This design was run with a modified .lib file in place of the original IHP SG13G2 PDK's. Gate delays, capacitances and power were changed (see the excerpt below), so these are not the results of the original IHP SG13G2. The PDK's .lef, .gds and wire RC files are unchanged.

==> config.mk <==
export PLATFORM = ihp-sg13g2
export DESIGN_NAME = mvm_sequencer
export DESIGN_NICKNAME = d
export VERILOG_FILES = /design/src/rtl/mvm_sequencer.sv
export SDC_FILE = /design/constraint.sdc
export NUM_CORES = 1
export LEC_CHECK = 0
export BUFFER_PORTS_ARGS = -buffer_cell sg13g2_buf_2
export CAP_MARGIN = 10
export CORE_ASPECT_RATIO = 2
export CORE_MARGIN = 20
export CORE_UTILIZATION = 40
export CTS_CLUSTER_DIAMETER = 80
export DETAILED_ROUTE_END_ITERATION = 8
export LIB_FILES = /design/modified/sg13g2_stdcell_typ_1p20V_25C.lib
export SLEW_MARGIN = 20
export SYNTH_ARGS = -nofsm -noshare
export SYNTH_HDL_FRONTEND = slang
export SYNTH_SLANG_ARGS = --single-unit
==> constraint.sdc <==
create_clock -name clk -period 1.77 [get_ports clk]
set_input_delay 0.177 -clock clk [delete_from_list [all_inputs] [get_ports clk]]
set_output_delay 0.177 -clock clk [all_outputs]
set_load 0.02 [all_outputs]
==> src/rtl/mvm_sequencer.sv <==
// Run sequencer for the matrix-vector multiply engine: row fetch, byte unpack into FIFOs, MAC drive.
// Optional MVM_PERF_CNT_EN adds a busy-cycle counter on cycle_count.
//
// state    | meaning
// IDLE     | waiting for start after reset
// CLEAR    | one-cycle MAC accumulator clear, row counter reset
// REQ      | memory read request for current row, held through waitrequest
// WAIT     | waiting for readdatavalid of the accepted row
// UNPACK   | DEPTH cycles pushing row bytes LSB first into FIFO[row]
// EXEC     | DEPTH cycles of common FIFO pop
// DRAIN    | covers the final registered mac_en
// DONE     | done held until the next start
module mvm_sequencer #(
  parameter int                    DATA_WIDTH = 8,
  parameter int                    NUM_MAC    = 8,
  parameter int                    DEPTH      = 8,
  parameter int                    ADDR_WIDTH = 32,
  parameter logic [ADDR_WIDTH-1:0] BASE_ADDR  = '0
) (
  input  logic                        clk,
  input  logic                        rst_n,
  input  logic                        start,
  output logic [ADDR_WIDTH-1:0]       mem_address,
  output logic                        mem_read,
  input  logic                        mem_waitrequest,
  input  logic [DATA_WIDTH*DEPTH-1:0] mem_readdata,
  input  logic                        mem_readdatavalid,
  output logic [NUM_MAC:0]            fifo_wr_en,
  output logic [DATA_WIDTH-1:0]       fifo_wdata,
  output logic                        fifo_rd_en,
  output logic                        mac_en,
  output logic                        mac_clr,
  output logic                        busy,
  output logic                        done
`ifdef MVM_PERF_CNT_EN
  ,
  output logic [31:0]                 cycle_count
`endif
);

  localparam int ROW_W  = $clog2(NUM_MAC + 1);
  localparam int CNT_W  = (DEPTH > 1) ? $clog2(DEPTH) : 1;
  localparam int WORD_W = DATA_WIDTH * DEPTH;
  localparam logic [NUM_MAC:0] SEL_ONE = 1;

  typedef enum logic [2:0] {
    S_IDLE, S_CLEAR, S_REQ, S_WAIT, S_UNPACK, S_EXEC, S_DRAIN, S_DONE
  } state_t;

  state_t                 state, state_d;
  logic [ROW_W-1:0]       row, row_d;
  logic [CNT_W-1:0]       cnt, cnt_d;
  logic [WORD_W-1:0]      word_q, word_d;
  logic [DATA_WIDTH-1:0]  wdata_d;
  logic [ADDR_WIDTH-1:0]  mem_address_d;
  logic                   mem_read_d;
  logic [NUM_MAC:0]       fifo_wr_en_d;
  logic                   fifo_rd_en_d;
  logic                   mac_clr_d;
  logic                   busy_d;
  logic                   done_d;

  always_comb begin
    state_d = state;
    row_d   = row;
    cnt_d   = cnt;
    word_d  = word_q;
    wdata_d = '0;
    case (state)
      S_IDLE: begin
        if (start) state_d = S_CLEAR;
      end
      S_CLEAR: begin
        row_d   = '0;
        state_d = S_REQ;
      end
      S_REQ: begin
        if (!mem_waitrequest) state_d = S_WAIT;
      end
      S_WAIT: begin
        if (mem_readdatavalid) begin
          state_d = S_UNPACK;
          wdata_d = mem_readdata[DATA_WIDTH-1:0];
          word_d  = mem_readdata >> DATA_WIDTH;
          cnt_d   = CNT_W'(DEPTH - 1);
        end
      end
      S_UNPACK: begin
        // cnt counts bytes still to push after the one currently on fifo_wdata
        if (cnt != '0) begin
          cnt_d   = cnt - 1'b1;
          wdata_d = word_q[DATA_WIDTH-1:0];
          word_d  = word_q >> DATA_WIDTH;
        end else if (row == ROW_W'(NUM_MAC)) begin
          state_d = S_EXEC;
          cnt_d   = CNT_W'(DEPTH - 1);
        end else begin
          row_d   = row + 1'b1;
          state_d = S_REQ;
        end
      end
      S_EXEC: begin
        if (cnt != '0) cnt_d = cnt - 1'b1;
        else           state_d = S_DRAIN;
      end
      S_DRAIN: begin
        state_d = S_DONE;
      end
      S_DONE: begin
        if (start) state_d = S_CLEAR;
      end
      default: state_d = S_IDLE;
    endcase

    // Outputs are decoded from the next state so they leave flops aligned with the state.
    busy_d        = (state_d inside {[S_CLEAR:S_DRAIN]});
    done_d        = (state_d == S_DONE);
    mac_clr_d     = (state_d == S_CLEAR);
    mem_read_d    = (state_d == S_REQ);
    mem_address_d = mem_read_d ? (BASE_ADDR + ADDR_WIDTH'(row_d)) : '0;
    fifo_wr_en_d  = (state_d == S_UNPACK) ? (SEL_ONE << row_d) : '0;
    fifo_rd_en_d  = (state_d == S_EXEC);
  end

  always_ff @(posedge clk or negedge rst_n) begin
    if (!rst_n) begin
      state       <= S_IDLE;
      row         <= '0;
      cnt         <= '0;
      word_q      <= '0;
      mem_address <= '0;
      mem_read    <= 1'b0;
      fifo_wr_en  <= '0;
      fifo_wdata  <= '0;
      fifo_rd_en  <= 1'b0;
      mac_en      <= 1'b0;
      mac_clr     <= 1'b0;
      busy        <= 1'b0;
      done        <= 1'b0;
    end else begin
      state       <= state_d;
      row         <= row_d;
      cnt         <= cnt_d;
      word_q      <= word_d;
      mem_address <= mem_address_d;
      mem_read    <= mem_read_d;
      fifo_wr_en  <= fifo_wr_en_d;
      fifo_wdata  <= wdata_d;
      fifo_rd_en  <= fifo_rd_en_d;
      mac_en      <= fifo_rd_en;
      mac_clr     <= mac_clr_d;
      busy        <= busy_d;
      done        <= done_d;
    end
  end

`ifdef MVM_PERF_CNT_EN
  // Entering CLEAR only happens on an accepted start, which restarts the count.
  always_ff @(posedge clk or negedge rst_n) begin
    if (!rst_n)                 cycle_count <= '0;
    else if (state_d == S_CLEAR) cycle_count <= '0;
    else if (busy)              cycle_count <= cycle_count + 32'd1;
  end
`endif

endmodule
==> ihp-sg13g2_excerpts/config.mk <==
# Excerpt of ihp-sg13g2/config.mk
# A value set with ?= is a default, which the design's own settings replace.
export DONT_USE_CELLS += \
sg13g2_lgcp_1 \
sg13g2_sighold \
sg13g2_slgcp_1 \
sg13g2_dfrbp_2
export MIN_ROUTING_LAYER    ?= Metal2
export MAX_ROUTING_LAYER    ?= Metal5
==> ihp-sg13g2_excerpts/tech.lef <==
# Excerpt of ihp-sg13g2/lef/sg13g2_tech.lef
LAYER Metal2
  TYPE ROUTING ;
  DIRECTION VERTICAL ;
  PITCH 0.48 ;
  WIDTH 0.20 ;
END Metal2
LAYER Metal3
  TYPE ROUTING ;
  DIRECTION HORIZONTAL ;
  PITCH 0.42 ;
  WIDTH 0.20 ;
END Metal3
LAYER Metal4
  TYPE ROUTING ;
  DIRECTION VERTICAL ;
  PITCH 0.48 ;
  WIDTH 0.20 ;
END Metal4
LAYER Metal5
  TYPE ROUTING ;
  DIRECTION HORIZONTAL ;
  PITCH 0.42 ;
  WIDTH 0.20 ;
END Metal5
# Excerpt of ihp-sg13g2/lef/sg13g2_stdcell.lef
SITE CoreSite
  CLASS CORE ;
  SIZE 0.48 BY 3.78 ;
END CoreSite
==> ihp-sg13g2_excerpts/setRC.tcl <==
# Excerpt of ihp-sg13g2/setRC.tcl
# Resistance in kohm and capacitance in pF, per um of wire. Final timing uses extracted values instead.
set_layer_rc -layer Metal2 -resistance 2.53519E-03 -capacitance 1.69121E-04
set_layer_rc -layer Metal3 -resistance 1.54329E-03 -capacitance 1.82832E-04
set_layer_rc -layer Metal4 -resistance 6.31424E-04 -capacitance 1.66454E-04
set_layer_rc -layer Metal5 -resistance 6.84051E-04 -capacitance 8.57431E-05
set_wire_rc -signal -resistance 2.07259E-03 -capacitance 1.73072E-04
set_wire_rc -clock -resistance 2.48603E-03 -capacitance 1.44812E-04
==> ihp-sg13g2_excerpts/modified/cells.lib <==
/* Modified .lib (not the original IHP SG13G2 values) */
/* An excerpt, not the whole library; the values are the modified ones that the flow read. Cells:
   for some kinds of gate, the type with the most instances after synthesis (run 1). Some cells of
   the worst setup path after synthesis (run 1) are included. Delay tables are given for some arcs
   of that path, cut to the rows and columns near its slews and loads. The other tables are samples,
   cut to their first index points. Other cells, attributes and tables are omitted. */
/* /design/modified/sg13g2_stdcell_typ_1p20V_25C.lib (modified) */
library (sg13g2_stdcell_typ_1p20V_25C) {
  delay_model : table_lookup;
  capacitive_load_unit (1,pf);
  leakage_power_unit : "1pW";
  time_unit : "1ns";
  voltage_unit : "1V";
  nom_voltage : 1.2;
  power_lut_template (POWER_7x7ds1) {
    variable_1 : input_transition_time;
    variable_2 : total_output_net_capacitance;
  }
  lu_table_template (TIMING_DELAY_7x7ds1) {
    variable_1 : input_net_transition;
    variable_2 : total_output_net_capacitance;
  }
  power_lut_template (passive_POWER_7x1ds1) {
    variable_1 : input_transition_time;
  }
  cell (sg13g2_a21oi_1) {
    area : 9.072;
    cell_leakage_power : 90.4368;
    pin (Y) {
      direction : "output";
      function : "!((A1*A2)+B1)";
      timing () {
        related_pin : "A1";
        timing_sense : negative_unate;
        timing_type : combinational;
        cell_rise (TIMING_DELAY_7x7ds1) {
          index_1 ("0.0186, 0.0966");
          index_2 ("0.001, 0.0234, 0.039");
          values ( \
            "0.0389355, 0.148323, 0.223051", \
            "0.0602977, 0.175264, 0.250344" \
          );
        }
      }
    }
    pin (A1) {
      direction : "input";
      capacitance : 0.00343587;
      rise_capacitance : 0.00340395;
      fall_capacitance : 0.00346779;
    }
    pin (A2) {
      direction : "input";
      capacitance : 0.00347642;
      rise_capacitance : 0.00352923;
      fall_capacitance : 0.0034236;
    }
    pin (B1) {
      direction : "input";
      capacitance : 0.00328125;
      rise_capacitance : 0.00336163;
      fall_capacitance : 0.00320088;
    }
  }
  cell (sg13g2_and2_1) {
    area : 9.072;
    cell_leakage_power : 173.389;
    pin (X) {
      direction : "output";
      function : "(A*B)";
      timing () {
        related_pin : "A";
        timing_sense : positive_unate;
        timing_type : combinational;
        cell_rise (TIMING_DELAY_7x7ds1) {
          index_1 ("0.0186, 0.0966");
          index_2 ("0.001, 0.0234");
          values ( \
            "0.0822089, 0.167502", \
            "0.122124, 0.208624" \
          );
        }
      }
    }
    pin (A) {
      direction : "input";
      capacitance : 0.00294937;
      rise_capacitance : 0.00295147;
      fall_capacitance : 0.00294726;
    }
    pin (B) {
      direction : "input";
      capacitance : 0.0029419;
      rise_capacitance : 0.00300382;
      fall_capacitance : 0.00287998;
    }
  }
  cell (sg13g2_buf_1) {
    area : 7.2576;
    cell_leakage_power : 140.103;
    pin (X) {
      direction : "output";
      function : "A";
    }
    pin (A) {
      direction : "input";
      capacitance : 0.00282924;
      rise_capacitance : 0.00286591;
      fall_capacitance : 0.00279256;
    }
  }
  cell (sg13g2_buf_8) {
    area : 23.5872;
    pin (X) {
      direction : "output";
      function : "A";
      timing () {
        related_pin : "A";
        timing_sense : positive_unate;
        timing_type : combinational;
        cell_fall (TIMING_DELAY_7x7ds1) {
          index_1 ("0.0186, 0.0966");
          index_2 ("0.001, 0.1872");
          values ( \
            "0.0813226, 0.165873", \
            "0.129255, 0.215367" \
          );
        }
      }
    }
    pin (A) {
      direction : "input";
      capacitance : 0.0107072;
      rise_capacitance : 0.0108861;
      fall_capacitance : 0.0105284;
    }
  }
  cell (sg13g2_dfrbpq_1) {
    area : 48.9888;
    cell_leakage_power : 495.201;
    pin (Q) {
      direction : "output";
      function : "IQ";
      timing () {
        related_pin : "CLK";
        timing_sense : non_unate;
        timing_type : rising_edge;
        cell_rise (TIMING_DELAY_7x7ds1) {
          index_1 ("0.0186, 0.0966, 0.174");
          index_2 ("0.001, 0.0234");
          values ( \
            "0.192264, 0.272514", \
            "0.238476, 0.319433", \
            "0.270049, 0.350857" \
          );
        }
      }
    }
    pin (CLK) {
      direction : "input";
      capacitance : 0.00290816;
      rise_capacitance : 0.00311782;
      fall_capacitance : 0.00266357;
      internal_power () {
        rise_power (passive_POWER_7x1ds1) {
          index_1 ("0.0186, 0.0966, 0.174");
          values ( \
            "0.0115991, 0.0111935, 0.0112212" \
          );
        }
      }
    }
    pin (D) {
      direction : "input";
      capacitance : 0.0014906;
      rise_capacitance : 0.00148001;
      fall_capacitance : 0.00150121;
    }
    pin (RESET_B) {
      direction : "input";
      capacitance : 0.00534099;
      rise_capacitance : 0.00535142;
      fall_capacitance : 0.0053323;
    }
    ff (IQ,IQN) {
      clear : "RESET_B'";
      clocked_on : "CLK";
      next_state : "D";
    }
  }
  cell (sg13g2_inv_1) {
    area : 5.4432;
    cell_leakage_power : 43.4722;
    pin (Y) {
      direction : "output";
      function : "!(A)";
      timing () {
        related_pin : "A";
        timing_sense : negative_unate;
        timing_type : combinational;
        cell_rise (TIMING_DELAY_7x7ds1) {
          index_1 ("0.0186, 0.0966, 0.174");
          index_2 ("0.001, 0.0234, 0.039");
          values ( \
            "0.0143953, 0.0594278, 0.0896959", \
            "0.0278834, 0.0891653, 0.120639", \
            "0.0346215, 0.112721, 0.147866" \
          );
        }
      }
    }
    pin (A) {
      direction : "input";
      capacitance : 0.0028101;
      rise_capacitance : 0.00286082;
      fall_capacitance : 0.0027594;
    }
  }
  cell (sg13g2_mux2_1) {
    area : 18.144;
    cell_leakage_power : 162.584;
    pin (X) {
      direction : "output";
      function : "(!S*A0)+(S*A1)";
      timing () {
        related_pin : "A0";
        timing_sense : positive_unate;
        timing_type : combinational;
        cell_rise (TIMING_DELAY_7x7ds1) {
          index_1 ("0.0186, 0.0966, 0.174");
          index_2 ("0.001, 0.0234");
          values ( \
            "0.103424, 0.195873", \
            "0.149915, 0.242799", \
            "0.181552, 0.275605" \
          );
        }
      }
    }
    pin (A0) {
      direction : "input";
      capacitance : 0.00272494;
      rise_capacitance : 0.00276655;
      fall_capacitance : 0.00268332;
    }
    pin (A1) {
      direction : "input";
      capacitance : 0.00282692;
      rise_capacitance : 0.00286836;
      fall_capacitance : 0.00278547;
    }
    pin (S) {
      direction : "input";
      capacitance : 0.0049493;
      rise_capacitance : 0.00499466;
      fall_capacitance : 0.00490395;
    }
  }
  cell (sg13g2_nand2_1) {
    area : 7.2576;
    cell_leakage_power : 54.4346;
    pin (Y) {
      direction : "output";
      function : "!(A*B)";
      internal_power () {
        related_pin : "B";
        rise_power (POWER_7x7ds1) {
          index_1 ("0.0186, 0.0966, 0.174");
          index_2 ("0.001, 0.0234, 0.039");
          values ( \
            "0.0013427, 0.00144426, 0.00142727", \
            "0.0012377, 0.00135056, 0.00135414", \
            "0.00131778, 0.00130811, 0.00133365" \
          );
        }
      }
    }
    pin (A) {
      direction : "input";
      capacitance : 0.00401144;
      rise_capacitance : 0.00406942;
      fall_capacitance : 0.00395347;
    }
    pin (B) {
      direction : "input";
      capacitance : 0.00413959;
      rise_capacitance : 0.00430348;
      fall_capacitance : 0.00397568;
    }
  }
  cell (sg13g2_nand2b_2) {
    area : 14.5152;
    pin (Y) {
      direction : "output";
      function : "!(!A_N*B)";
      timing () {
        related_pin : "B";
        timing_sense : negative_unate;
        timing_type : combinational;
        cell_fall (TIMING_DELAY_7x7ds1) {
          index_1 ("0.0186, 0.0966, 0.174");
          index_2 ("0.001, 0.0468");
          values ( \
            "0.031071, 0.145878", \
            "0.0548597, 0.192525", \
            "0.068075, 0.233068" \
          );
        }
      }
    }
    pin (A_N) {
      direction : "input";
      capacitance : 0.00305756;
      rise_capacitance : 0.00310261;
      fall_capacitance : 0.00301252;
    }
    pin (B) {
      direction : "input";
      capacitance : 0.00780577;
      rise_capacitance : 0.00793465;
      fall_capacitance : 0.00767689;
    }
  }
  cell (sg13g2_nor2_1) {
    area : 7.2576;
    cell_leakage_power : 97.0205;
    pin (Y) {
      direction : "output";
      function : "!(A+B)";
      timing () {
        related_pin : "B";
        timing_sense : negative_unate;
        timing_type : combinational;
        cell_fall (TIMING_DELAY_7x7ds1) {
          index_1 ("0.174, 0.3294, 0.6408");
          index_2 ("0.001, 0.0234");
          values ( \
            "0.0643614, 0.181905", \
            "0.0812657, 0.24256", \
            "0.103042, 0.331326" \
          );
        }
      }
    }
    pin (A) {
      direction : "input";
      capacitance : 0.00349678;
      rise_capacitance : 0.00346401;
      fall_capacitance : 0.00352956;
    }
    pin (B) {
      direction : "input";
      capacitance : 0.00335692;
      rise_capacitance : 0.00344169;
      fall_capacitance : 0.00327214;
    }
  }
  cell (sg13g2_o21ai_1) {
    area : 9.072;
    cell_leakage_power : 146.902;
    pin (Y) {
      direction : "output";
      function : "!((A1+A2)*B1)";
      timing () {
        related_pin : "A1";
        timing_sense : negative_unate;
        timing_type : combinational;
        cell_rise (TIMING_DELAY_7x7ds1) {
          index_1 ("0.0186, 0.0966, 0.174");
          index_2 ("0.001, 0.0234");
          values ( \
            "0.0681783, 0.2281", \
            "0.0972553, 0.261153", \
            "0.116162, 0.28944" \
          );
        }
      }
      internal_power () {
        related_pin : "B1";
        rise_power (POWER_7x7ds1) {
          index_1 ("0.0186, 0.0966");
          index_2 ("0.001, 0.0234");
          values ( \
            "0.00138091, 0.00179967", \
            "0.00125586, 0.00160722" \
          );
        }
      }
    }
    pin (A1) {
      direction : "input";
      capacitance : 0.00441673;
      rise_capacitance : 0.00453808;
      fall_capacitance : 0.00429539;
    }
    pin (A2) {
      direction : "input";
      capacitance : 0.00437619;
      rise_capacitance : 0.00462108;
      fall_capacitance : 0.00413129;
    }
    pin (B1) {
      direction : "input";
      capacitance : 0.00420462;
      rise_capacitance : 0.0043225;
      fall_capacitance : 0.00408673;
    }
  }
  cell (sg13g2_or2_1) {
    area : 9.072;
    cell_leakage_power : 132.129;
    pin (X) {
      direction : "output";
      function : "(A+B)";
      timing () {
        related_pin : "A";
        timing_sense : positive_unate;
        timing_type : combinational;
        cell_rise (TIMING_DELAY_7x7ds1) {
          index_1 ("0.0186, 0.0966");
          index_2 ("0.001, 0.0234, 0.039");
          values ( \
            "0.0400204, 0.0868621, 0.1177", \
            "0.0664066, 0.11362, 0.144495" \
          );
        }
      }
    }
    pin (A) {
      direction : "input";
      capacitance : 0.00254281;
      rise_capacitance : 0.00253308;
      fall_capacitance : 0.00255254;
    }
    pin (B) {
      direction : "input";
      capacitance : 0.00236603;
      rise_capacitance : 0.00241943;
      fall_capacitance : 0.00231263;
    }
  }
  cell (sg13g2_tielo) {
    area : 7.2576;
    cell_leakage_power : 50.3278;
    pin (L_LO) {
      direction : "output";
      function : "0";
    }
  }
}
(results with the modified .lib)
Word-level counts from Yosys, hierarchy flattened
Index checks and enable logic that the tools add are counted.
Cells by class
  add/subtract/negate cells: 2
  $mul: 0
  div/mod/pow operators: 0
  magnitude comparators: 2
  equal/unequal tests: 17
  shift operators: 1
  mux-type cells: 23
  bitwise logic cells: 0
  reductions and logical operators: 8
Operators with widths (count)
  64-bit two-way mux: 2
  64-bit case mux with 2 select lines: 1
  3-bit two-way mux: 10
  3-bit == test, second input constant: 7
  3-bit case mux with 7 select lines: 1
  8-bit two-way mux: 2
  8-bit case mux with 2 select lines: 1
  4-bit two-way mux: 3
  3-bit by 2-bit == test with 1-bit output, second input constant: 3
  9-bit two-way mux: 1
  3-bit case mux with 3 select lines: 1
  1-bit by 4-bit left shift with 9-bit output, first input constant: 1
  4-bit case mux with 2 select lines: 1
  3-bit by 1-bit == test with 1-bit output, second input constant: 2
  2-bit != test, second input constant: 3
  3-bit nonzero test: 2
  4-bit by 1-bit adder with 4-bit output, second input constant: 1
  4-bit == test, second input constant: 1
  4-bit AND reduction: 1
  3-bit by 1-bit greater-or-equal comparator with 1-bit output, second input constant: 1
  3-bit <= comparator, second input constant: 1
  3-bit logical NOT: 1
  3-bit != test, second input constant: 1
  3-bit AND reduction: 1
  4 further kinds: 4
Word-level totals
  register bits: 101
  latch bits: 0
  memory bits (writable): 0
  bits in read-only memories: 0
  input bits: 69
  output and inout port bits: 55
  word-level logic and storage cells: 66
  memories kept: 0

Logic depth before layout (Yosys ltp)
Gate-level depths: netlist (run 1).
  depth in word-level cells: 6
  gate-level depth with buffers: 8
  depth with buffers taken out: 5

Worst setup path after synthesis (run 1)
No wires, ideal clock.
  path kind: reg-to-reg
  start point: register state[2]
  end point: register word_q[0]
  setup time: 0.158 ns
  arrival: 1.342 ns
  data required time: 1.612 ns
  setup slack: 0.271 ns
  cell stages (with the launch flop): 9
  buffers on the path: 4
  period minus slack after synthesis: 1.499 ns
  path through: dfrbpq_1 -> buf_8 -> nand2b_2 -> nor3_2 -> nor2_1 -> buf_4 -> buf_8 -> buf_8 -> o21ai_1
On the way
  cells in the longest elaborated chain, start to end: 3
  elaborated cells between the ends (all ways): 7
  classes of those cells: eq/ne: 4; mux: 1; reduce/logical: 2
Ends and longest elaborated chain
  start, declared: line 50  | state_t state, state_d;
  start signal, assigned: line 141  | state <= state_d;
  3-bit == test or 3-bit by 2-bit == test with 1-bit output (tied branches): line 69  | case (state)
  2-bit != test (no line) or 2-bit nonzero test (tied branches)
  3-bit AND reduction (no line)
  end signal, assigned: line 144  | word_q <= word_d;
  end, declared: line 53  | logic [WORD_W-1:0] word_q, word_d;
Several ways; a longest one is shown, not always the timed one.
A chain may end at the register's enable or synchronous reset.

Worst setup path after layout (run 1)
  start point: register state[2]
  end point: register word_q[44]
Same word-level chain as after synthesis.

The excerpt's cells in the synthesized netlist (run 1)
Cells by type
  dfrbpq_1: count 93, area 4556.0 µm²
  nand2_1: count 74, area 537.1 µm²
  o21ai_1: count 60, area 544.3 µm²
  a21oi_1: count 56, area 508.0 µm²
  and2_1: count 55, area 499.0 µm²
  buf_1: count 43, area 312.1 µm²
  nor2_1: count 20, area 145.2 µm²
  inv_1: count 12, area 65.3 µm²
  buf_8: count 6, area 141.5 µm²
  or2_1: count 5, area 45.4 µm²
  mux2_1: count 2, area 36.3 µm²
  nand2b_2: count 1, area 14.5 µm²
  tielo: count 1, area 7.3 µm²
  types not in the excerpt (16): count 61, area 643.7 µm²
  total: count 489, area 8055.5 µm²

Slew, load and delay along the worst setup path after synthesis (run 1)
No wires, ideal clock.
Launch
  path kind: reg-to-reg
  clock arrival at the launching flip-flop: 0.0000 ns
Arcs
  dfrbpq_1: pins CLK -> Q, edges rise -> rise, input transition 0.0000 ns, load capacitance 0.0143 pF, arc delay 0.2289 ns, arrival at the output 0.2289 ns
  buf_8: pins A -> X, edges rise -> rise, input transition 0.0840 ns, load capacitance 0.0406 pF, arc delay 0.1333 ns, arrival at the output 0.3622 ns
  nand2b_2: pins B -> Y, edges rise -> fall, input transition 0.0467 ns, load capacitance 0.0236 pF, arc delay 0.1004 ns, arrival at the output 0.4626 ns
  nor3_2: pins B -> Y, edges fall -> rise, input transition 0.0958 ns, load capacitance 0.0370 pF, arc delay 0.2992 ns, arrival at the output 0.7617 ns
  nor2_1: pins B -> Y, edges rise -> fall, input transition 0.3124 ns, load capacitance 0.0044 pF, arc delay 0.1034 ns, arrival at the output 0.8651 ns
  buf_4: pins A -> X, edges fall -> fall, input transition 0.0806 ns, load capacitance 0.0298 pF, arc delay 0.1450 ns, arrival at the output 1.0102 ns
  buf_8: pins A -> X, edges fall -> fall, input transition 0.0504 ns, load capacitance 0.0649 pF, arc delay 0.1301 ns, arrival at the output 1.1403 ns
  buf_8: pins A -> X, edges fall -> fall, input transition 0.0521 ns, load capacitance 0.0430 pF, arc delay 0.1211 ns, arrival at the output 1.2614 ns
  o21ai_1: pins A1 -> Y, edges fall -> rise, input transition 0.0419 ns, load capacitance 0.0015 pF, arc delay 0.0803 ns, arrival at the output 1.3417 ns
End of the path
  arrival: 1.3417 ns
  data required time: 1.6123 ns
  setup slack: 0.2706 ns

(results with the modified .lib)
==> results of run 1 <==
-- flip-flops by register name, summed over array words and instances (netlist names), 3 cells and up --
name	count
cnt	3
word_q	56
mem_address	4
state	3
row	4
fifo_wdata	8
fifo_wr_en	9
-- where the power goes --
group	switching, mW	internal, mW
clock	0.670	1.50
combinational	1.25	0.768
sequential	0.323	4.09
total	2.24	6.36
-- per-stage QoR --
step,area [um2],setup slack (ns),hold slack (ns)
detailed placement,9180,0.113,0.248
CTS,10300,0.0996,0.00325
floorplan,8250,0.271,0.282
global route,10300,0.0152,0.00653
finish,10300,0.140,0.0183
global placement,9180,0.132,0.247
-- cell type report --
type                            instances  area, um2
Sequential cell                        93       4560
Tie cell                               28        203
Inverter                               12       65.3
Clock buffer                           20        777
Multi-Input combinational cell        325       2890
Timing Repair Buffer                  186       1780
Fill cell                            1127       9350
-- cells by family (layout without fill, tap and decap cells) --
family	after synthesis	in the layout	synth area share, %
AO/OA/AOI/OAI	131	131	15.2
flip-flops	93	93	56.6
AND/OR/NAND/NOR	192	192	20.2
buffers and inverters	70	218	7.52
multiplexers	2	2	0.450
other	1	28	0.0901
-- per-layer routing --
layer | GRT usage (%) | vias to the layer above | wire length (um)
Metal5 | 0 | - | 0
Metal4 | 0 | 0 | 529
Metal3 | 10.9 | 71 | 7440
Metal2 | 18.1 | 1692 | 8770
Metal1 | - | 2000 | -
-- synth_stat cells, drive strengths merged, types with 5 or more instances --
master / number / share of area (%)
or2: 5 / 0.56
nor2: 20 / 1.8
a22oi: 11 / 1.5
dfrbpq: 93 / 57
nand3: 9 / 1.0
nor2b: 8 / 0.90
nand2: 74 / 6.7
inv: 12 / 0.81
o21ai: 60 / 6.8
nand2b: 6 / 0.74
a21oi: 56 / 6.3
buf: 58 / 6.7
nor3: 6 / 0.86
and2: 55 / 6.2
-- what timing repair did --
item / CTS / global route
endpoints found under the hold margin: 18 / 0
setup buffers: 0 / 0
hold buffers: 18 / 0
gates resized for setup: 0 / 6
setup endpoints to repair: 0 / 20
-- worst max-delay path: cells and delay by family (launching register included) --
kind            cells  cell delay [ns]
compound gates      1             0.12
simple gates        3             0.50
flops               1             0.34
buf+inv             3             0.50
-- worst paths after layout --
kind	startpoint	end	slack, ns
worst max-delay path	state[2]	word_q[44]	0.14
worst min-delay path	rst_n	word_q[7]	0.02
worst max register to register	state[2]	word_q[44]	0.14
worst min register to register	fifo_rd_en	mac_en	0.26
max in group asynchronous	rst_n	cnt[0]	1.11
min in group clk	mem_readdata[50]	word_q[42]	0.03
==> impl_metrics.sql, run 1 <==
INSERT INTO impl_metrics (metric_group, metric, value, unit) VALUES
('run_status', 'status', 'finished with violations', ''),
('run_status', 'failed_checks', 'max-fanout violations', ''),
('finish', 'most_frequent_standard_cell_in_the_layout_excluding_fill_and_tap_cells', 'sg13g2_buf_2', ''),
('pwr', 'vdd_ir_drop_max', '0.00826', 'V'),
('synth', 'synthesis.instances', '489', ''),
('finish', 'instances_no_fill', '664', ''),
('pwr', 'total_power', '8.60', 'mW'),
('worst_setup_path', 'crit_top_cell', 'sg13g2_buf_2', ''),
('route', 'wl_per_cell', '25.2', 'um'),
('grt', 'global_route_wire_length_before_repair', '25900', 'um'),
('clock_tree', 'htreeDepth', '4', ''),
('grt', 'grt_remaining_overflow', '0', ''),
('finish', 'num_antenna_cells', '0', ''),
('finish', 'nNetsFinal', '732', ''),
('route', 'detail_route.iter0.violations', '139', ''),
('clock_tree', 'numClockSinks', '93', ''),
('placed_design', 'place.port_buffers', '95', ''),
('clock_tree', 'insertion_delay', '0.44', 'ns'),
('floorplanning', 'floorplan.die.height', '241', 'um'),
('sta', 'finalSetupTns', '0', 'ns'),
('sta', 'rsz_0062_raised_after_global_routing', 'false', ''),
('synth', 'ys_warn_count', '1', ''),
('worst_setup_path', 'crit_path_end_kind', 'flop', ''),
('sta', 'fin_crit', '1.63', 'ns'),
('sta', 'tightestPinTransition', '0.340', 'ns'),
('grt', 'grt_max_degree', '17', ''),
('sta', 'final.period_utilization', '92.1', '%'),
('clock_tree', 'cts_made_buffers', '17', ''),
('sta', 'drv_slew', '0', ''),
('worst_setup_path', 'setup.worst_path.class', 'reg2reg', ''),
('worst_setup_path', 'cp.arrival', '1.91', 'ns'),
('placed_design', 'finalWeightedCongestion', '0.597', ''),
('finish', 'most-common-layout-cells', 'sg13g2_buf_2 (115), sg13g2_dfrbpq_1 (92), sg13g2_nand2_1 (74), sg13g2_o21ai_1 (60), sg13g2_a21oi_1 (56)', ''),
('worst_setup_path', 'worst_ep_required_time', '2.05', 'ns'),
('synth', 'total_of_flip_flops_plus_latches_after_synthesis', '93', ''),
('clock_tree', 'cts_buffer_depth', '2', ''),
('sta', 'finalSetupViolations', '0', ''),
('sta', 'drv_fanout', '1', ''),
('route', 'drcViolationCount', '0', ''),
('worst_setup_path', 'ff2ff_path_depth', '7', ''),
('pwr', 'power.density', '837', 'mW/mm2'),
('floorplanning', 'design.core.area', '0.0196', 'mm2'),
('route', 'route.vias.total', '3763', ''),
('sta', 'max_clk_rate', '613', 'MHz'),
('clock_tree', 'cts_root_buffer', 'sg13g2_buf_8', ''),
('worst_setup_path', 'critPathLaunchType', 'flop', ''),
('synth', 'synthesis.area_per_instance', '16.5', 'um2'),
('finish', 'final_layout_size_suffix_gt1_share', '21.5', '%'),
('finish', 'area_added_between_synthesis_and_finish', '27.5', '%'),
('finish', 'postLayoutCoreUtil', '52.3', '%'),
('synth', 'syn-cell-area', '0.00806', 'mm2'),
('placed_design', 'placedCellCount', '626', ''),
('hold_path', 'hold_path.class', 'in2async', ''),
('grt', 'antenna_found_initial', '0', ''),
('route', 'detailedRoute.firstPassIterationCount', '4', ''),
('floorplanning', 'row_count', '52', ''),
('clock_tree', 'tritoncts', 'done', ''),
('grt', 'first_global_vias', '3878', ''),
('worst_setup_path', 'crit_path_max_incr_delay', '0.34', 'ns'),
('floorplanning', 'die-area', '0.0338', 'mm2'),
('sta', 'final_hold_viol_count', '0', ''),
('worst_setup_path', 'path_max_fanout', '8', ''),
('floorplanning', 'tapcell.inserted', '0', ''),
('sta', 'max_slew_margin', '86.4', '%'),
('placed_design', 'detailed_place_hpwl', '13700', 'um'),
('worst_setup_path', 'cp_slowest_cell', 'sg13g2_dfrbpq_1', ''),
('synth', 'synth_cell_type_count', '29', ''),
('floorplanning', 'chipWidth', '140', 'um'),
('clock_tree', 'clk_transition_reported_paths', '0.04', 'ns'),
('sta', 'fin_skew', '0.00722', 'ns'),
('route', 'route.antenna.remaining_nets', '0', ''),
('synth', 'synth.yosys.seq_area_share', '56.6', '%'),
('grt', 'gr-usage-all-layers', '7.03', '%'),
('floorplanning', 'ioPinCount', '124', ''),
('synth', 'synth_top_flop_cell', 'sg13g2_dfrbpq_1', ''),
('pwr', 'static-leakage-power', '599', 'nW'),
('worst_setup_path', 'crit_chain', 'nand2b_2 -> nor3_2 -> nor2_1 -> buf_8 -> buf_2 -> buf_2 -> o21ai_1', ''),
('route', 'totalWireLength', '16700', 'um'),
('floorplanning', 'start_util', '41.1', '%'),
('run', 'maxCapViolCount', '0', ''),
('route', 'viasPerCell', '5.67', '');
No activity file was read; power rests on OpenSTA's default activity.
==> inputs of run 2 (changes only) <==
Settings changed: GPL_TIMING_DRIVEN from default to 0, PLACE_DENSITY from default to 0.7.
(results with the modified .lib)
==> run 2 against run 1 <==
  * The run still ends with max-fanout violations unresolved
  * Clock power barely moved
  * Sequential cell count did not move
  * Sequential power barely moved
  * Non-clock buffer count rose by 50
  * Critical path depth rose by 1
  * Maximum frequency fell by 3.7%
  * Via count rose by 10%
  * Register-to-register slack got worse by 0.06 ns
  * Largest power group unchanged
==> impl_metrics.sql, run 2 (synthesized netlist as in run 1, its figures left out) <==
INSERT INTO impl_metrics (metric_group, metric, value, unit) VALUES
('sta', 'drv_fanout', '1', ''),
('sta', 'fin_hold_ws', '0.0253', 'ns'),
('floorplanning', 'start_util', '41.1', '%'),
('finish', 'area_added_between_synthesis_and_finish', '37.4', '%'),
('floorplanning', 'ioPinCount', '124', ''),
('run', 'maxCapViolCount', '0', ''),
('sta', 'finalSetupViolations', '0', ''),
('pwr', 'static-leakage-power', '581', 'nW'),
('clock_tree', 'clk_transition_reported_paths', '0.04', 'ns'),
('finish', 'most_frequent_standard_cell_in_the_layout_excluding_fill_and_tap_cells', 'sg13g2_buf_2', ''),
('floorplanning', 'die-area', '0.0338', 'mm2'),
('grt', 'antenna_found_initial', '0', ''),
('clock_tree', 'tritoncts', 'done', ''),
('clock_tree', 'insertion_delay', '0.44', 'ns'),
('run_status', 'failed_checks', 'max-fanout violations', ''),
('placed_design', 'place.port_buffers', '95', ''),
('hold_path', 'hold_path.class', 'in2reg', ''),
('grt', 'first_global_vias', '4172', ''),
('pwr', 'vdd_ir_drop_max', '0.00842', 'V'),
('finish', 'largest_register_ff_count', '56', ''),
('grt', 'grt_remaining_overflow', '0', ''),
('run_status', 'status', 'finished with violations', ''),
('route', 'drcViolationCount', '0', ''),
('grt', 'global_route_wire_length_before_repair', '29800', 'um'),
('sta', 'max_slew_margin', '87.0', '%'),
('clock_tree', 'cts_buffer_depth', '2', ''),
('route', 'detailedRoute.firstPassIterationCount', '4', ''),
('worst_setup_path', 'r2r_slack', '0.08', 'ns'),
('sta', 'fin_crit', '1.69', 'ns'),
('finish', 'most-common-layout-cells', 'sg13g2_buf_2 (118), sg13g2_dfrbpq_1 (91), sg13g2_buf_1 (78), sg13g2_nand2_1 (73), sg13g2_o21ai_1 (60)', ''),
('floorplanning', 'design.core.area', '0.0196', 'mm2'),
('sta', 'final.period_utilization', '95.6', '%'),
('finish', 'final_layout_size_suffix_gt1_share', '24.4', '%'),
('route', 'wl_per_cell', '28.3', 'um'),
('route', 'totalWireLength', '20200', 'um'),
('sta', 'max_clk_rate', '591', 'MHz'),
('route', 'route.vias.total', '4157', ''),
('clock_tree', 'numClockSinks', '93', ''),
('sta', 'drv_slew', '0', ''),
('route', 'viasPerCell', '5.82', ''),
('finish', 'nNetsFinal', '782', ''),
('route', 'route.antenna.remaining_nets', '0', ''),
('finish', 'largest_registers', 'word_q: 56 flops, fifo_wr_en: 9 flops, fifo_wdata: 8 flops', ''),
('floorplanning', 'chipWidth', '140', 'um'),
('worst_setup_path', 'setup.worst_path.class', 'reg2reg', ''),
('sta', 'final_hold_viol_count', '0', ''),
('sta', 'finalSetupTns', '0', 'ns'),
('finish', 'num_antenna_cells', '0', ''),
('worst_setup_path', 'crit_chain', 'nor3_2 -> nor3_2 -> buf_2 -> nor2_2 -> buf_2 -> buf_2 -> nand2_1 -> o21ai_1', ''),
('worst_setup_path', 'cp.arrival', '1.98', 'ns'),
('pwr', 'power.density', '843', 'mW/mm2'),
('finish', 'max_flop_register', 'word_q', ''),
('clock_tree', 'cts_made_buffers', '17', ''),
('grt', 'gr-usage-all-layers', '8.28', '%'),
('grt', 'grt_max_degree', '17', ''),
('worst_setup_path', 'cp_slowest_cell', 'sg13g2_dfrbpq_1', ''),
('worst_setup_path', 'path_max_fanout', '8', ''),
('floorplanning', 'tapcell.inserted', '0', ''),
('floorplanning', 'row_count', '52', ''),
('route', 'detail_route.iter0.violations', '211', ''),
('sta', 'fin_skew', '0.00744', 'ns'),
('worst_setup_path', 'crit_path_max_incr_delay', '0.31', 'ns'),
('finish', 'final.fill_count', '1069', ''),
('clock_tree', 'cts_root_buffer', 'sg13g2_buf_8', ''),
('placed_design', 'finalWeightedCongestion', '0.587', ''),
('worst_setup_path', 'crit_top_cell', 'sg13g2_buf_2', ''),
('sta', 'tightestPinTransition', '0.327', 'ns'),
('worst_setup_path', 'crit_path_end_kind', 'flop', ''),
('clock_tree', 'htreeDepth', '4', ''),
('worst_setup_path', 'worst_ep_required_time', '2.05', 'ns'),
('placed_design', 'detailed_place_hpwl', '16200', 'um'),
('worst_setup_path', 'critPathLaunchType', 'flop', ''),
('floorplanning', 'floorplan.die.height', '241', 'um');
-- run 2: report_power, final --
| group | switching, mW | internal, mW |
|---|---|---|
| logic | 1.53 | 1.22 |
| registers | 0.310 | 4.09 |
| clock network | 0.683 | 1.50 |
| total | 2.52 | 6.81 |
-- run 2: critical path: cells and delay by family (launching register included) --
family                 cells  cell delay (ns)
AO/OA/AOI/OAI              1             0.05
buffers and inverters      3             0.58
flip-flops                 1             0.31
AND/OR/NAND/NOR            4             0.59
-- run 2: layout make-up --
type                       count  area (um2)  area share (%)
tie                           28         203            1.84
buffer                        55         615            5.56
timing repair buffer         181        1930            17.5
multi-input combinational    325        2910            26.3
clock buffer                  20         777            7.02
sequential                    93        4560            41.2
inverter                      12        65.3           0.590
-- run 2: per-layer routing --
metal	GRT usage, %	wire, um	share of wire [%]
Metal5	0	0	0
Metal4	0.219	1160	5.7
Metal3	11.8	8370	41
Metal2	22.3	10700	53
-- run 2: timing repair --
item | CTS | global route
setup endpoints to repair | 77 | 57
cloned | 0 | 0
setup buffers | 22 | 7
endpoints found under the hold margin | 17 | 0
hold buffers | 17 | 0
pin swaps | 7 | 6
gates resized for setup | 70 | 15
-- run 2: metrics by stage --
stage | util, % | setup slack [ns] | power (mW) | std cells | instance area (um2)
floorplan | - | 0.271 | 5.81 | 516 | 8250
global placement | 46.4 | -0.286 | 6.37 | 611 | 9110
detailed placement | 48.2 | -1.15 | 6.64 | 658 | 9450
CTS | 56.3 | -0.00309 | 9.32 | 714 | 11100
global route | 56.4 | -0.0143 | 9.72 | 714 | 11100
finish | 56.4 | 0.0770 | 9.33 | 714 | 11100
-- run 2: worst paths after layout --
kind,start,cells past startpoint,end
max,cnt[0],8,word_q[43]
max in group asynchronous,rst_n,4,fifo_wdata[1]
max reg2reg,cnt[0],8,word_q[43]
min,mem_readdata[50],4,word_q[42]
min in group asynchronous,rst_n,2,word_q[36]
min reg2reg,fifo_rd_en,0,mac_en
==> inputs of run 3 (changes only) <==
Settings changed: HOLD_SLACK_MARGIN from default to 0.06.
(results with the modified .lib)
==> run 3 against run 2 <==
  * The run still ends with max-fanout violations unresolved
  * Utilization increased by 4.0 points
  * Critical path type unchanged
  * Register-to-register slack improved by 0.03 ns
  * Cell count increased by 6.7%
  * Critical path depth decreased by 1
  * Die area unchanged
  * Routed wire length increased by 5.7%
  * Maximum frequency increased by 1.7%
  * First-iteration DRC count unchanged
  * Sequential cell count unchanged
  * Combinational power increased by 3%
  * Via count increased by 7.4%
==> impl_metrics.sql, run 3 (synthesized netlist as in run 1, its figures left out) <==
INSERT INTO impl_metrics (metric_group, metric, value, unit) VALUES
('pwr', 'power.share.sequential', '46.8', '%'),
('pwr', 'combPwrFrac', '30.0', '%'),
('worst_setup_path', 'bufs_and_invs_on_worst_path', '2', ''),
('route', 'detailedRoute.firstPassIterationCount', '5', ''),
('sta', 'final.period_utilization', '94.0', '%'),
('sta', 'rsz_0062_raised_after_global_routing', 'false', ''),
('floorplanning', 'row_count', '52', ''),
('worst_setup_path', 'crit_path_end_kind', 'flop', ''),
('route', 'metal4WireLength', '1450', 'um'),
('route', 'viasPerCell', '5.86', ''),
('sta', 'final_hold_viol_count', '0', ''),
('worst_setup_path', 'setup.worst_path.class', 'reg2reg', ''),
('pwr', 'static-leakage-power', '565', 'nW'),
('sta', 'fin_crit', '1.66', 'ns'),
('clock_tree', 'clk_transition_reported_paths', '0.04', 'ns'),
('clock_tree', 'htreeDepth', '4', ''),
('finish', 'multiInputGateArea', '0.00292', 'mm2'),
('worst_setup_path', 'path_max_fanout', '8', ''),
('route', 'route.antenna.remaining_nets', '0', ''),
('floorplanning', 'tapcell.inserted', '0', ''),
('sta', 'max_clk_rate', '601', 'MHz'),
('finish', 'largest_register_ff_count', '56', ''),
('finish', 'area_added_between_synthesis_and_finish', '47.0', '%'),
('sta', 'final.setup.worst_slack', '0.105', 'ns'),
('finish', 'largest_registers', 'word_q: 56 flops, fifo_wr_en: 9 flops, fifo_wdata: 8 flops', ''),
('run_status', 'status', 'finished with violations', ''),
('grt', 'global_route_wire_length_before_repair', '31700', 'um'),
('finish', 'final.fill_count', '995', ''),
('route', 'wl_per_cell', '28.1', 'um'),
('sta', 'tightestPinTransition', '0.327', 'ns'),
('route', 'detail_route.iter0.violations', '211', ''),
('clock_tree', 'cts_root_buffer', 'sg13g2_buf_8', ''),
('floorplanning', 'floorplan.die.height', '241', 'um'),
('grt', 'grt_max_degree', '17', ''),
('finish', 'final_area', '0.0118', 'mm2'),
('pwr', 'total_switching_power', '2.54', 'mW'),
('placed_design', 'dpl_cell_area', '0.00945', 'mm2'),
('clock_tree', 'cts_made_buffers', '17', ''),
('worst_setup_path', 'critPathLaunchType', 'flop', ''),
('sta', 'finalSetupViolations', '0', ''),
('run', 'maxCapViolCount', '0', ''),
('worst_setup_path', 'ff2ff_path_depth', '7', ''),
('floorplanning', 'ioPinCount', '124', ''),
('finish', 'max_flop_register', 'word_q', ''),
('sta', 'max_slew_margin', '86.9', '%'),
('floorplanning', 'die-area', '0.0338', 'mm2'),
('grt', 'gr-usage-all-layers', '8.72', '%'),
('route', 'route.vias.total', '4465', ''),
('sta', 'drv_slew', '0', ''),
('worst_setup_path', 'cp_slowest_cell', 'sg13g2_buf_1', ''),
('placed_design', 'detailed_place_hpwl', '16200', 'um'),
('route', 'drcViolationCount', '0', ''),
('pwr', 'proportion_of_total_power_due_to_net_switching', '27.0', '%'),
('worst_setup_path', 'cp.arrival', '1.97', 'ns'),
('route', 'totalWireLength', '21400', 'um'),
('clock_tree', 'tritoncts', 'done', ''),
('worst_setup_path', 'critical_path_depth', '7', ''),
('finish', 'num_antenna_cells', '0', ''),
('clock_tree', 'insertion_delay', '0.44', 'ns'),
('worst_setup_path', 'crit_family', 'buffers and inverters', ''),
('floorplanning', 'chipWidth', '140', 'um'),
('worst_setup_path', 'worst_ep_required_time', '2.07', 'ns'),
('finish', 'most-common-layout-cells', 'sg13g2_buf_2 (118), sg13g2_dfrbpq_1 (91), sg13g2_buf_1 (79), sg13g2_nand2_1 (73), sg13g2_dlygate4sd3_1 (64)', ''),
('pwr', 'vdd_ir_drop_max', '0.00780', 'V'),
('finish', 'final_layout_size_suffix_gt1_share', '23.0', '%'),
('clock_tree', 'cts_buffer_depth', '2', ''),
('placed_design', 'dp_slack', '-1.15', 'ns'),
('sta', 'fin_skew', '0.00389', 'ns'),
('worst_setup_path', 'crit_path_max_incr_delay', '0.29', 'ns'),
('grt', 'grt_remaining_overflow', '0', ''),
('hold_path', 'whs_path_depth', '4', ''),
('finish', 'nNetsFinal', '830', ''),
('sta', 'drv_fanout', '1', ''),
('finish', 'most_frequent_standard_cell_in_the_layout_excluding_fill_and_tap_cells', 'sg13g2_buf_2', ''),
('pwr', 'p_int', '6.87', 'mW'),
('floorplanning', 'start_util', '41.1', '%'),
('route', 'routedLengthmetal2', '11400', 'um'),
('hold_path', 'hold_path.class', 'in2reg', ''),
('placed_design', 'place.port_buffers', '95', ''),
('finish', 'area.sequential', '0.00456', 'mm2'),
('pwr', 'power.density', '795', 'mW/mm2'),
('grt', 'antenna_found_initial', '0', ''),
('grt', 'first_global_vias', '4409', ''),
('route', 'metal3WireLength', '8490', 'um'),
('floorplanning', 'design.core.area', '0.0196', 'mm2'),
('clock_tree', 'numClockSinks', '93', ''),
('worst_setup_path', 'crit_chain', 'buf_1 -> buf_1 -> nor2b_1 -> o21ai_1 -> o21ai_1 -> and4_1 -> a21o_1', ''),
('sta', 'fin_hold_ws', '0.0999', 'ns'),
('pwr', 'share_clk_of_total_power', '23.2', '%'),
('placed_design', 'finalWeightedCongestion', '0.587', ''),
('run_status', 'failed_checks', 'max-fanout violations', '');
run 3: cell types whose count changed in the layout (fill, tap and decap cells not counted):
cell,change
sg13g2_dlygate4sd3_1,+47
sg13g2_nor2b_1,-1
sg13g2_buf_1,+1
sg13g2_nor2b_2,+1
run 3: final timing paths:
path | startpoint | endpoint | slack [ns]
hold reg to reg | fifo_rd_en | mac_en | 0.26
max in group asynchronous | rst_n | fifo_wdata[1] | 0.71
setup reg to reg | state[0] | busy | 0.11
setup / recovery | state[0] | busy | 0.11
min in group asynchronous | rst_n | word_q[36] | 0.28
hold / removal | mem_readdata[25] | word_q[17] | 0.1
run 3: final cells by class:
cell class	count	share of cell area, %
sequential	93	38.5
clock buffer	20	6.56
tie	28	1.72
timing repair buffer	229	22.9
buffer	55	5.19
inverter	12	0.551
multi-input combinational	325	24.6
run 3: metrics by stage:
step                      power, mW  setup TNS [ns]  util, %  cells
after floorplan                5.81               0        -    516
after global placement         6.37          -23.25     46.4    611
after detailed placement       6.64          -57.89     48.2    658
after CTS                      9.39        -0.00393     60.2    761
after global routing           9.81               0     60.4    762
final                          9.42               0     60.4    762
run 3: power groups by stage:
stage / clock [mW] / combinational [mW] / sequential (mW)
6_report: 2.18 / 2.83 / 4.41
5_1_grt: 2.29 / 3.07 / 4.45
3_5_place_dp: 0 / 2.21 / 4.43
4_1_cts: 2.21 / 2.78 / 4.40
3_3_place_gp: 0 / 1.94 / 4.43
2_1_floorplan: 0 / 1.40 / 4.41
run 3: timing repair:
action	in CTS	in global routing
hold buffers	64	0
setup endpoints to repair	77	60
setup buffers	22	8
gates resized for setup	70	16
pin swaps	7	6
hold endpoints to repair	65	0
run 3: per-layer routing:
layer   track usage, %  part of all wire (%)
Metal3            11.9                    40
Metal2            23.9                    53
Metal4           0.548                   6.8
Metal5               0                 0.089
run 3: worst register-to-register path: stages, from the launching register on:
cell             delay, ns
sg13g2_dfrbpq_2       0.28
sg13g2_buf_1          0.20
sg13g2_buf_1          0.29
sg13g2_nor2b_1        0.19
sg13g2_o21ai_1        0.08
sg13g2_o21ai_1        0.12
sg13g2_and4_1         0.29
sg13g2_a21o_1         0.07
